## src/rtl/hit_event_controller_pkg.sv

```systemverilog
// Shared types and constants for the hit/score game controller.
// Also holds the saturating score adder used by the controller.
package game_pkg;

  localparam int unsigned LIVES_W            = 3;
  localparam int unsigned SCORE_W            = 16;
  localparam int unsigned ROPE_POINTS_DEF    = 10;
  localparam int unsigned PRESENT_POINTS_DEF = 50;

  typedef enum logic [1:0] {
    PLAY      = 2'd0,
    INVULN    = 2'd1,
    GAME_OVER = 2'd2
  } game_state_e;

  // The sum is formed one bit wider so a carry out means the score must clamp.
  function automatic logic [SCORE_W-1:0] sat_add(input logic [SCORE_W-1:0] a,
                                                 input logic [SCORE_W:0]   inc);
    logic [SCORE_W:0] sum;
    sum = {1'b0, a} + inc;
    return sum[SCORE_W] ? {SCORE_W{1'b1}} : sum[SCORE_W-1:0];
  endfunction

endpackage

```

## src/rtl/hit_event_controller_if.sv

```systemverilog
// Frame tick, restart, collision levels and game status outputs of the controller.
interface hit_event_controller_if;
  import game_pkg::*;

  logic               startOfFrame;
  logic               restart;
  logic               col_player_ball1;
  logic               col_rope_ball1;
  logic               col_present;
  logic [LIVES_W-1:0] lives;
  logic [SCORE_W-1:0] score;
  logic               player_hit_pulse;
  logic               ball_hit_pulse;
  logic               present_take_pulse;
  logic               invulnerable;
  logic               game_over;

  modport master (
    output startOfFrame, restart, col_player_ball1, col_rope_ball1, col_present,
    input  lives, score, player_hit_pulse, ball_hit_pulse, present_take_pulse,
           invulnerable, game_over
  );

  modport slave (
    input  startOfFrame, restart, col_player_ball1, col_rope_ball1, col_present,
    output lives, score, player_hit_pulse, ball_hit_pulse, present_take_pulse,
           invulnerable, game_over
  );

endinterface

```

## src/rtl/hit_event_controller_frame_event_latch.sv

```systemverilog
// Sticky per-frame capture of a collision level; cleared at frame evaluation.
module frame_event_latch (
  input  logic clk,
  input  logic resetN,
  input  logic clear,
  input  logic event_i,
  output logic flag
);

  logic flag_q;
  logic flag_d;

  always_comb begin
    flag_d = flag_q;
    if (clear) begin
      flag_d = 1'b0;
    end else if (event_i) begin
      flag_d = 1'b1;
    end
  end

  always_ff @(posedge clk) begin
    if (!resetN) begin
      flag_q <= 1'b0;
    end else begin
      flag_q <= flag_d;
    end
  end

  assign flag = flag_q;

endmodule

```

## src/rtl/hit_event_controller.sv

```systemverilog
// Per-frame collision evaluation: lives, score, invulnerability window and game over.
module hit_event_controller
  import game_pkg::*;
#(
  parameter int unsigned LIVES_INIT     = 3,
  parameter int unsigned MAX_LIVES      = 5,
  parameter int unsigned INVULN_FRAMES  = 60,
  parameter int unsigned ROPE_POINTS    = ROPE_POINTS_DEF,
  parameter int unsigned PRESENT_POINTS = PRESENT_POINTS_DEF
) (
  input  logic                   clk,
  input  logic                   resetN,
  hit_event_controller_if.slave  bus
);

  localparam int unsigned CNT_W = $clog2(INVULN_FRAMES + 1);
  localparam int unsigned INC_W = SCORE_W + 1;

  game_state_e        state_q, state_d;
  logic [CNT_W-1:0]   cnt_q, cnt_d;
  logic [LIVES_W-1:0] lives_q, lives_d;
  logic [SCORE_W-1:0] score_q, score_d;
  logic               ph_q, ph_d;
  logic               bh_q, bh_d;
  logic               pt_q, pt_d;

  logic               clear;
  logic               flag_player, flag_rope, flag_present;
  logic               ev_player, ev_rope, ev_present;
  logic [INC_W-1:0]   inc;
  logic [LIVES_W-1:0] lives_inc;

  // Restart also flushes the sticky flags so nothing leaks into the new game.
  assign clear = bus.restart | bus.startOfFrame;

  frame_event_latch u_latch_player (
    .clk(clk), .resetN(resetN), .clear(clear),
    .event_i(bus.col_player_ball1), .flag(flag_player)
  );

  frame_event_latch u_latch_rope (
    .clk(clk), .resetN(resetN), .clear(clear),
    .event_i(bus.col_rope_ball1), .flag(flag_rope)
  );

  frame_event_latch u_latch_present (
    .clk(clk), .resetN(resetN), .clear(clear),
    .event_i(bus.col_present), .flag(flag_present)
  );

  assign ev_player  = flag_player  | bus.col_player_ball1;
  assign ev_rope    = flag_rope    | bus.col_rope_ball1;
  assign ev_present = flag_present | bus.col_present;

  always_comb begin
    state_d   = state_q;
    cnt_d     = cnt_q;
    lives_d   = lives_q;
    score_d   = score_q;
    ph_d      = 1'b0;
    bh_d      = 1'b0;
    pt_d      = 1'b0;
    inc       = '0;
    lives_inc = lives_q;

    if (bus.restart) begin
      state_d = PLAY;
      cnt_d   = '0;
      lives_d = LIVES_W'(LIVES_INIT);
      score_d = '0;
    end else if (bus.startOfFrame && (state_q != GAME_OVER)) begin
      inc     = (ev_rope    ? INC_W'(ROPE_POINTS)    : '0)
              + (ev_present ? INC_W'(PRESENT_POINTS) : '0);
      score_d = sat_add(score_q, inc);
      bh_d    = ev_rope;
      pt_d    = ev_present;

      // Present is credited before a hit is charged, so a last life can be saved.
      if (ev_present && (lives_q < LIVES_W'(MAX_LIVES))) begin
        lives_inc = lives_q + 1'b1;
      end
      lives_d = lives_inc;

      if ((state_q == PLAY) && ev_player) begin
        lives_d = lives_inc - 1'b1;
        ph_d    = 1'b1;
        if (lives_d == '0) begin
          state_d = GAME_OVER;
        end else begin
          state_d = INVULN;
          cnt_d   = CNT_W'(INVULN_FRAMES);
        end
      end else if (state_q == INVULN) begin
        cnt_d = cnt_q - 1'b1;
        if (cnt_d == '0) begin
          state_d = PLAY;
        end
      end
    end
  end

  always_ff @(posedge clk) begin
    if (!resetN) begin
      state_q <= PLAY;
      cnt_q   <= '0;
      lives_q <= LIVES_W'(LIVES_INIT);
      score_q <= '0;
      ph_q    <= 1'b0;
      bh_q    <= 1'b0;
      pt_q    <= 1'b0;
    end else begin
      state_q <= state_d;
      cnt_q   <= cnt_d;
      lives_q <= lives_d;
      score_q <= score_d;
      ph_q    <= ph_d;
      bh_q    <= bh_d;
      pt_q    <= pt_d;
    end
  end

  assign bus.lives              = lives_q;
  assign bus.score              = score_q;
  assign bus.player_hit_pulse   = ph_q;
  assign bus.ball_hit_pulse     = bh_q;
  assign bus.present_take_pulse = pt_q;
  assign bus.invulnerable       = (state_q == INVULN);
  assign bus.game_over          = (state_q == GAME_OVER);

endmodule

```

## src/flat_wrapper.sv

```systemverilog
// flat-port wrapper written by rule: the top's interface ports become plain ports
module hit_event_controller_flat import game_pkg::*;
#(
  parameter int unsigned LIVES_INIT     = 3,
  parameter int unsigned MAX_LIVES      = 5,
  parameter int unsigned INVULN_FRAMES  = 60,
  parameter int unsigned ROPE_POINTS    = ROPE_POINTS_DEF,
  parameter int unsigned PRESENT_POINTS = PRESENT_POINTS_DEF
)
  (clk, resetN, bus_startOfFrame, bus_restart, bus_col_player_ball1, bus_col_rope_ball1, bus_col_present, bus_lives, bus_score, bus_player_hit_pulse, bus_ball_hit_pulse, bus_present_take_pulse, bus_invulnerable, bus_game_over);
  hit_event_controller_if bus_i ();
  input  logic clk;
  input  logic resetN;
  input wire logic [$bits(bus_i.startOfFrame)-1:0] bus_startOfFrame;
  input wire logic [$bits(bus_i.restart)-1:0] bus_restart;
  input wire logic [$bits(bus_i.col_player_ball1)-1:0] bus_col_player_ball1;
  input wire logic [$bits(bus_i.col_rope_ball1)-1:0] bus_col_rope_ball1;
  input wire logic [$bits(bus_i.col_present)-1:0] bus_col_present;
  output wire logic [$bits(bus_i.lives)-1:0] bus_lives;
  output wire logic [$bits(bus_i.score)-1:0] bus_score;
  output wire logic [$bits(bus_i.player_hit_pulse)-1:0] bus_player_hit_pulse;
  output wire logic [$bits(bus_i.ball_hit_pulse)-1:0] bus_ball_hit_pulse;
  output wire logic [$bits(bus_i.present_take_pulse)-1:0] bus_present_take_pulse;
  output wire logic [$bits(bus_i.invulnerable)-1:0] bus_invulnerable;
  output wire logic [$bits(bus_i.game_over)-1:0] bus_game_over;
  assign bus_i.startOfFrame = bus_startOfFrame;
  assign bus_i.restart = bus_restart;
  assign bus_i.col_player_ball1 = bus_col_player_ball1;
  assign bus_i.col_rope_ball1 = bus_col_rope_ball1;
  assign bus_i.col_present = bus_col_present;
  assign bus_lives = bus_i.lives;
  assign bus_score = bus_i.score;
  assign bus_player_hit_pulse = bus_i.player_hit_pulse;
  assign bus_ball_hit_pulse = bus_i.ball_hit_pulse;
  assign bus_present_take_pulse = bus_i.present_take_pulse;
  assign bus_invulnerable = bus_i.invulnerable;
  assign bus_game_over = bus_i.game_over;
  hit_event_controller #(.LIVES_INIT(LIVES_INIT), .MAX_LIVES(MAX_LIVES), .INVULN_FRAMES(INVULN_FRAMES), .ROPE_POINTS(ROPE_POINTS), .PRESENT_POINTS(PRESENT_POINTS)) u_core (.clk(clk), .resetN(resetN), .bus(bus_i));
endmodule
```

## config.mk

```make
export PLATFORM = asap7
export DESIGN_NAME = hit_event_controller_flat
export DESIGN_NICKNAME = d
export VERILOG_FILES = /design/src/rtl/hit_event_controller_pkg.sv /design/src/rtl/hit_event_controller_if.sv /design/src/rtl/hit_event_controller_frame_event_latch.sv /design/src/rtl/hit_event_controller.sv /design/src/flat_wrapper.sv
export SDC_FILE = /design/constraint.sdc
export NUM_CORES = 1
export LEC_CHECK = 0
export BUFFER_PORTS_ARGS = -buffer_cell BUFx3_ASAP7_75t_R
export CAP_MARGIN = 20
export CORE_ASPECT_RATIO = 1.4
export CORE_MARGIN = 0.75
export CORE_UTILIZATION = 40
export CORNER = BC
export CTS_BUF_LIST = BUFx4_ASAP7_75t_R
export DETAILED_ROUTE_END_ITERATION = 7
export MAX_ROUTING_LAYER = M5
export SETUP_SLACK_MARGIN = 10.0
export SYNTH_ARGS = -nofsm -noshare
export SYNTH_HDL_FRONTEND = slang
export SYNTH_SLANG_ARGS = --single-unit
```

## constraint.sdc

```tcl
# times in ps, capacitances in fF
create_clock -name clk -period 338 [get_ports clk]
set_clock_uncertainty 5 [all_clocks]
set_input_delay 0 -clock clk [delete_from_list [all_inputs] [get_ports clk]]
set_output_delay 0 -clock clk [all_outputs]
set_load 0.5 [all_outputs]
```

Yosys cells after proc, flatten, opt, wreduce, memory -nomap -nowiden
Index checks and enable logic that the tools add are counted.

word-level totals
  register bits = 33
  input bits = 7
  output and inout bits = 24
  word-level logic and storage cells = 54

cells by class
  $add $sub $neg = 5
  order comparisons = 1
  equality and inequality tests = 4
  mux-type cells = 15
  bitwise logic cells = 6
  reduce and logical (&&, ||, !) cells = 13

operators by type and width
  kind                                                  count
  two-way mux 6 bit                                     4
  adder 16 x 17 -> 17 bit                               1
  adder 17 bit                                          1
  two-way mux 16 bit                                    1
  two-way mux 3 bit                                     4
  two-way mux 2 bit                                     4
  zero test 6 bit                                       1
  AND reduction 3 bit                                   2
  subtractor 6 x 1 -> 6 bit (second input constant)     1
  two-way mux 4 bit                                     1
  inequality test 2 bit (second input constant)         2
  OR 1 bit                                              4
  nonzero test 2 bit                                    2
  OR reduction 2 bit                                    2
  adder 3 x 1 -> 3 bit (second input constant)          1
  logical AND 1 bit                                     3
  zero test 3 bit                                       1
  < comparator 3 bit (second input constant)            1
  OR reduction 3 bit                                    1
  subtractor 3 x 1 -> 3 bit (second input constant)     1
  equality test 2 x 1 -> 1 bit (second input constant)  1
  equality test 2 bit (second input constant)           1
  zero test 2 bit                                       1
  NOT 1 bit                                             2
  two-way mux 1 bit                                     1

Longest topological paths before layout
  word-level depth = 9
  mapped depth = 10
  mapped depth without buffers = 10

By module
Synthesis repeated with hierarchy kept, for this count alone.

second synthesis, totals
  cells, all modules = 239
  area, all modules = 29.160 µm²

modules (own cells, without submodules)
  module                instances  cells an instance  area an instance (µm²)  sequential area each (µm²)
  hit_event_controller  1          227                27.585                  8.748
  frame_event_latch     3          4                  0.525                   0.292

Worst setup path before layout
Ideal clock, no wire load.

  path kind = register to register
  from = reg u_core.u_latch_present.flag_q (netlist: u_core.u_latch_present.flag)
  to = reg u_core.score_q[12] (netlist: u_core.bus.score[12])
  setup time = 10.1 ps
  arrival time = 260.5 ps
  required time = 322.9 ps
  slack = 62.4 ps
  stages on the path, launching flop included = 10
  buffers on the path = 0
  period minus slack after synthesis = 275.6 ps
  cells stage by stage = DFFHQNx1 AND2x2 INVx2 FAx1 OR2x2 AO21x2 AO221x2 AO211x2 OR4x1 OA211x2

on the way
  cells in the longest elaborated chain, start to end = 5

ends and longest elaborated chain
  element                   line                                          text
  start: declaration        hit_event_controller_frame_event_latch.sv:10  logic flag_q;
  start signal: assignment  hit_event_controller_frame_event_latch.sv:26  flag_q <= flag_d;
  OR 1 bit                  hit_event_controller.sv:53                    assign ev_present = flag_present | bus.col_present;
  net u_core.ev_present     hit_event_controller.sv:29                    logic ev_player, ev_rope, ev_present;
  two-way mux 6 bit         hit_event_controller.sv:73                    + (ev_present ? INC_W'(PRESENT_POINTS) : '0);
  adder 17 bit              hit_event_controller.sv:73
  adder 16 x 17 -> 17 bit   hit_event_controller_pkg.sv:20                sum = {1'b0, a} + inc;
  two-way mux 16 bit        hit_event_controller_pkg.sv:21                return sum[SCORE_W] ? {SCORE_W{1'b1}} : sum[SCORE_W-1:0];
  end signal: assignment    hit_event_controller.sv:115                   score_q <= score_d;
  end: declaration          hit_event_controller.sv:22                    logic [SCORE_W-1:0] score_q, score_d;

The timed path passes the listed nets, and every way through them passes these cells.
A chain may end at the register's enable or synchronous reset.

Worst setup path after layout
Same ends and word-level chain as after synthesis.

==> results.json <==
{
  "grt_max_degree": 30,
  "synth_cells": 242,
  "dieArea_um2": 101,
  "diodes": 0,
  "worst_slew_pin_slew_ps": 77.9,
  "synthArstFlopShare_pct": 0,
  "wire_per_inst_um": 1.58,
  "grt_pass1_wl_um": 950,
  "grt_use_total_pct": 9.41,
  "clock_sinks": 33,
  "dp_hpwl_um": 405,
  "nFillCells": 418,
  "chipHeight_um": 11.6,
  "start_kind": "flip-flop",
  "netlist_area_um2": 29.1,
  "syn_area_per_cell_um2": 0.120,
  "final_max_slew_viol_count": 0,
  "cts_setup_buffers": 0,
  "slew_headroom_pct": 75.6,
  "ant_nets": 0,
  "routed_wl_um": 567,
  "ys.warnings.count": 1,
  "clk_pin_slew_ps": 15,
  "seqCellArea_um2": 9.62,
  "end_kind": "flip-flop",
  "vias_per_cell": 6.16,
  "synthFlopType": "DFFHQNx1",
  "rr_worst_depth": 9,
  "core_area_um2": 71.7,
  "finalCritPeriodShare_pct": 83.4,
  "ir_drop_mv": 2.11,
  "fin_setup_tns_ps": 0,
  "nets": 292,
  "multi_input_area_um2": 17.0,
  "grt_pass1_vias": 2143,
  "synth_cell_types": 33,
  "final_util_pct": 48.8,
  "areaGrowthSynthToFinish_pct": 20.2,
  "cts.path.max_buffers": 2,
  "hold_depth": 5,
  "initial_core_util_pct": 40.6,
  "powerDensity_mw_per_mm2": 9000,
  "rsz0062_at_grt": "false",
  "gp_congestion": 0.579,
  "clk_root_buffer_cell": "BUFx4",
  "fmax_mhz": 3550,
  "dr_total_vias": 2211,
  "power_leakage_nw": 22.1,
  "initialDrtViolationCount": 59,
  "ys_seq_area_share_pct": 33.0,
  "status": "completed",
  "clk_latency_ps": 42,
  "row_count": 37,
  "cts_tree": "done",
  "drc": 0,
  "io_pins": 31,
  "grt_overflow_total": 0,
  "drive_gt1_share_pct": 40.4,
  "arrival_ps": 317,
  "cts.htree.levels": 2,
  "crit_path_max_fanout": 8,
  "numCtsBuffers": 5,
  "critPathRequiredTime_ps": 374,
  "crit_type": "flip-flop to flip-flop",
  "first_pass_iters": 4,
  "ys_ff_latch": 33,
  "maxCapViolations": 0,
  "hold_violations": 0,
  "min_period_ps": 282,
  "syn-num-nets": 250,
  "min_path_type": "input port to flip-flop",
  "io_buffers": 30,
  "finalSetupViolCount": 0,
  "die_w_um": 8.71
}
[cells by family (layout without fill, tap and decap cells)]
kind of cell | Yosys count | after routing | synth area share, %
AND/OR/NAND/NOR | 82 | 82 | 25.7
buffers and inverters | 50 | 93 | 8.56
flip-flops | 33 | 33 | 33.0
adder cells (fa/ha/maj) | 1 | 1 | 0.701
AO/OA/AOI/OAI | 69 | 69 | 28.1
XOR/XNOR | 7 | 7 | 3.86
[metrics by stage]
step	setup WS, ps	cells	hold slack (ps)	area (µm²)	total power, mW
5_1_grt	49.2	359	1.36	35.0	0.324
3_5_place_dp	50.7	337	18.6	33.2	0.218
3_3_place_gp	54.5	337	18.3	33.2	0.218
6_report	56.1	359	0.589	35.0	0.315
2_1_floorplan	62.4	242	4.19	29.1	0.209
4_1_cts	57.2	359	0.410	35.0	0.316
[report_power, final]
group	internal, mW	switching, mW	total (mW)
clock network	0.0449	0.0545	0.0994
logic	0.0302	0.0282	0.0584
registers	0.152	0.00525	0.157
total	0.227	0.0879	0.315
[placed cells by master, fill, tap and decap left out, drive strengths merged, types with 3 or more instances in the layout]
master  synthesis  routed
OAI21           5       5
AO21           17      17
OR4            10      10
AND2           13      13
AND3           15      15
OA21           18      18
INV            41      43
DFFHQN         33      33
OA211          10      10
NOR2            6       6
AOI211          6       6
AND4            5       5
OR3            11      11
AOI21           3       3
OR2             6       6
XNOR2           6       6
NAND2          15      15
BUF             9      50
[cell usage after synthesis, types with 2 or more instances]
library cell | number | area share (%)
INVx1 | 39 | 5.9
DFFHQNx1 | 33 | 33
OA21x2 | 18 | 6.3
AND3x1 | 15 | 4.5
AO21x1 | 15 | 4.5
NAND2x1 | 15 | 4.5
AND2x2 | 13 | 3.9
OR3x1 | 11 | 3.3
OA211x2 | 10 | 4.0
OR4x1 | 9 | 3.2
BUFx2 | 8 | 2.0
AOI211x1 | 6 | 3.6
NOR2x1 | 6 | 1.8
OR2x2 | 6 | 1.8
XNOR2x2 | 6 | 3.3
AND4x1 | 5 | 1.8
OAI21x1 | 5 | 2.0
AOI21x1 | 3 | 1.2
AO21x2 | 2 | 0.70
AO32x1 | 2 | 0.80
AOI221x1 | 2 | 1.4
INVx2 | 2 | 0.40
[final timing paths]
path	from	to	slack (ps)
worst min register to register	u_core.bus.score[0]	u_core.bus.score[0]	42
worst min-delay path	bus_startOfFrame	u_core.u_latch_present.flag	0.6
worst max register to register	u_core.u_latch_present.flag	u_core.bus.score[12]	56
worst max-delay path	u_core.u_latch_present.flag	u_core.bus.score[12]	56
[per-layer routing]
metal	vias to the layer above	wire length [µm]	GRT usage, %
M5	0	20	2.85
M7	-	0	-
M3	84	289	15.6
M2	1192	229	14.8
M6	0	0	-
M4	20	26	1.66
M1	915	-	-
[worst max-delay path, cell delays in order, from the launching register on]
cell and delay, ps:
DFFHQNx1 45, AND2x2 29, INVx2 18, FAx1 22, OR2x2 25, AO21x2 23, AO221x2 33, AO211x2 26
OR4x1 27, OA211x2 25
[state kept, by name (all words and copies together) (netlist names)]
| signal | cells |
|---|---|
| u_core.cnt_q | 6 |
| u_core.state_q | 2 |
| u_core.bus.score | 16 |
| u_core.u_latch_present.flag | 1 |
| u_core.bus.player_hit_pulse | 1 |
| u_core.bus.ball_hit_pulse | 1 |
| u_core.bus.present_take_pulse | 1 |
| u_core.u_latch_player.flag | 1 |
| u_core.u_latch_rope.flag | 1 |
| u_core.bus.lives | 3 |
[timing repair]
item / CTS / global route
hold buffers: 14 / 0
gates resized for setup: 0 / 0
hold endpoints to repair: 10 / 0
[area by class of cell]
class	instances	area share [%]
Clock buffer	6	1.75
Clock inverter	2	0.375
Inverter	41	5.21
Multi-Input combinational cell	159	48.6
Sequential cell	33	27.5
Tap cell	74	6.17
Timing Repair Buffer	44	10.4
No activity file was read; power rests on OpenSTA's default activity.
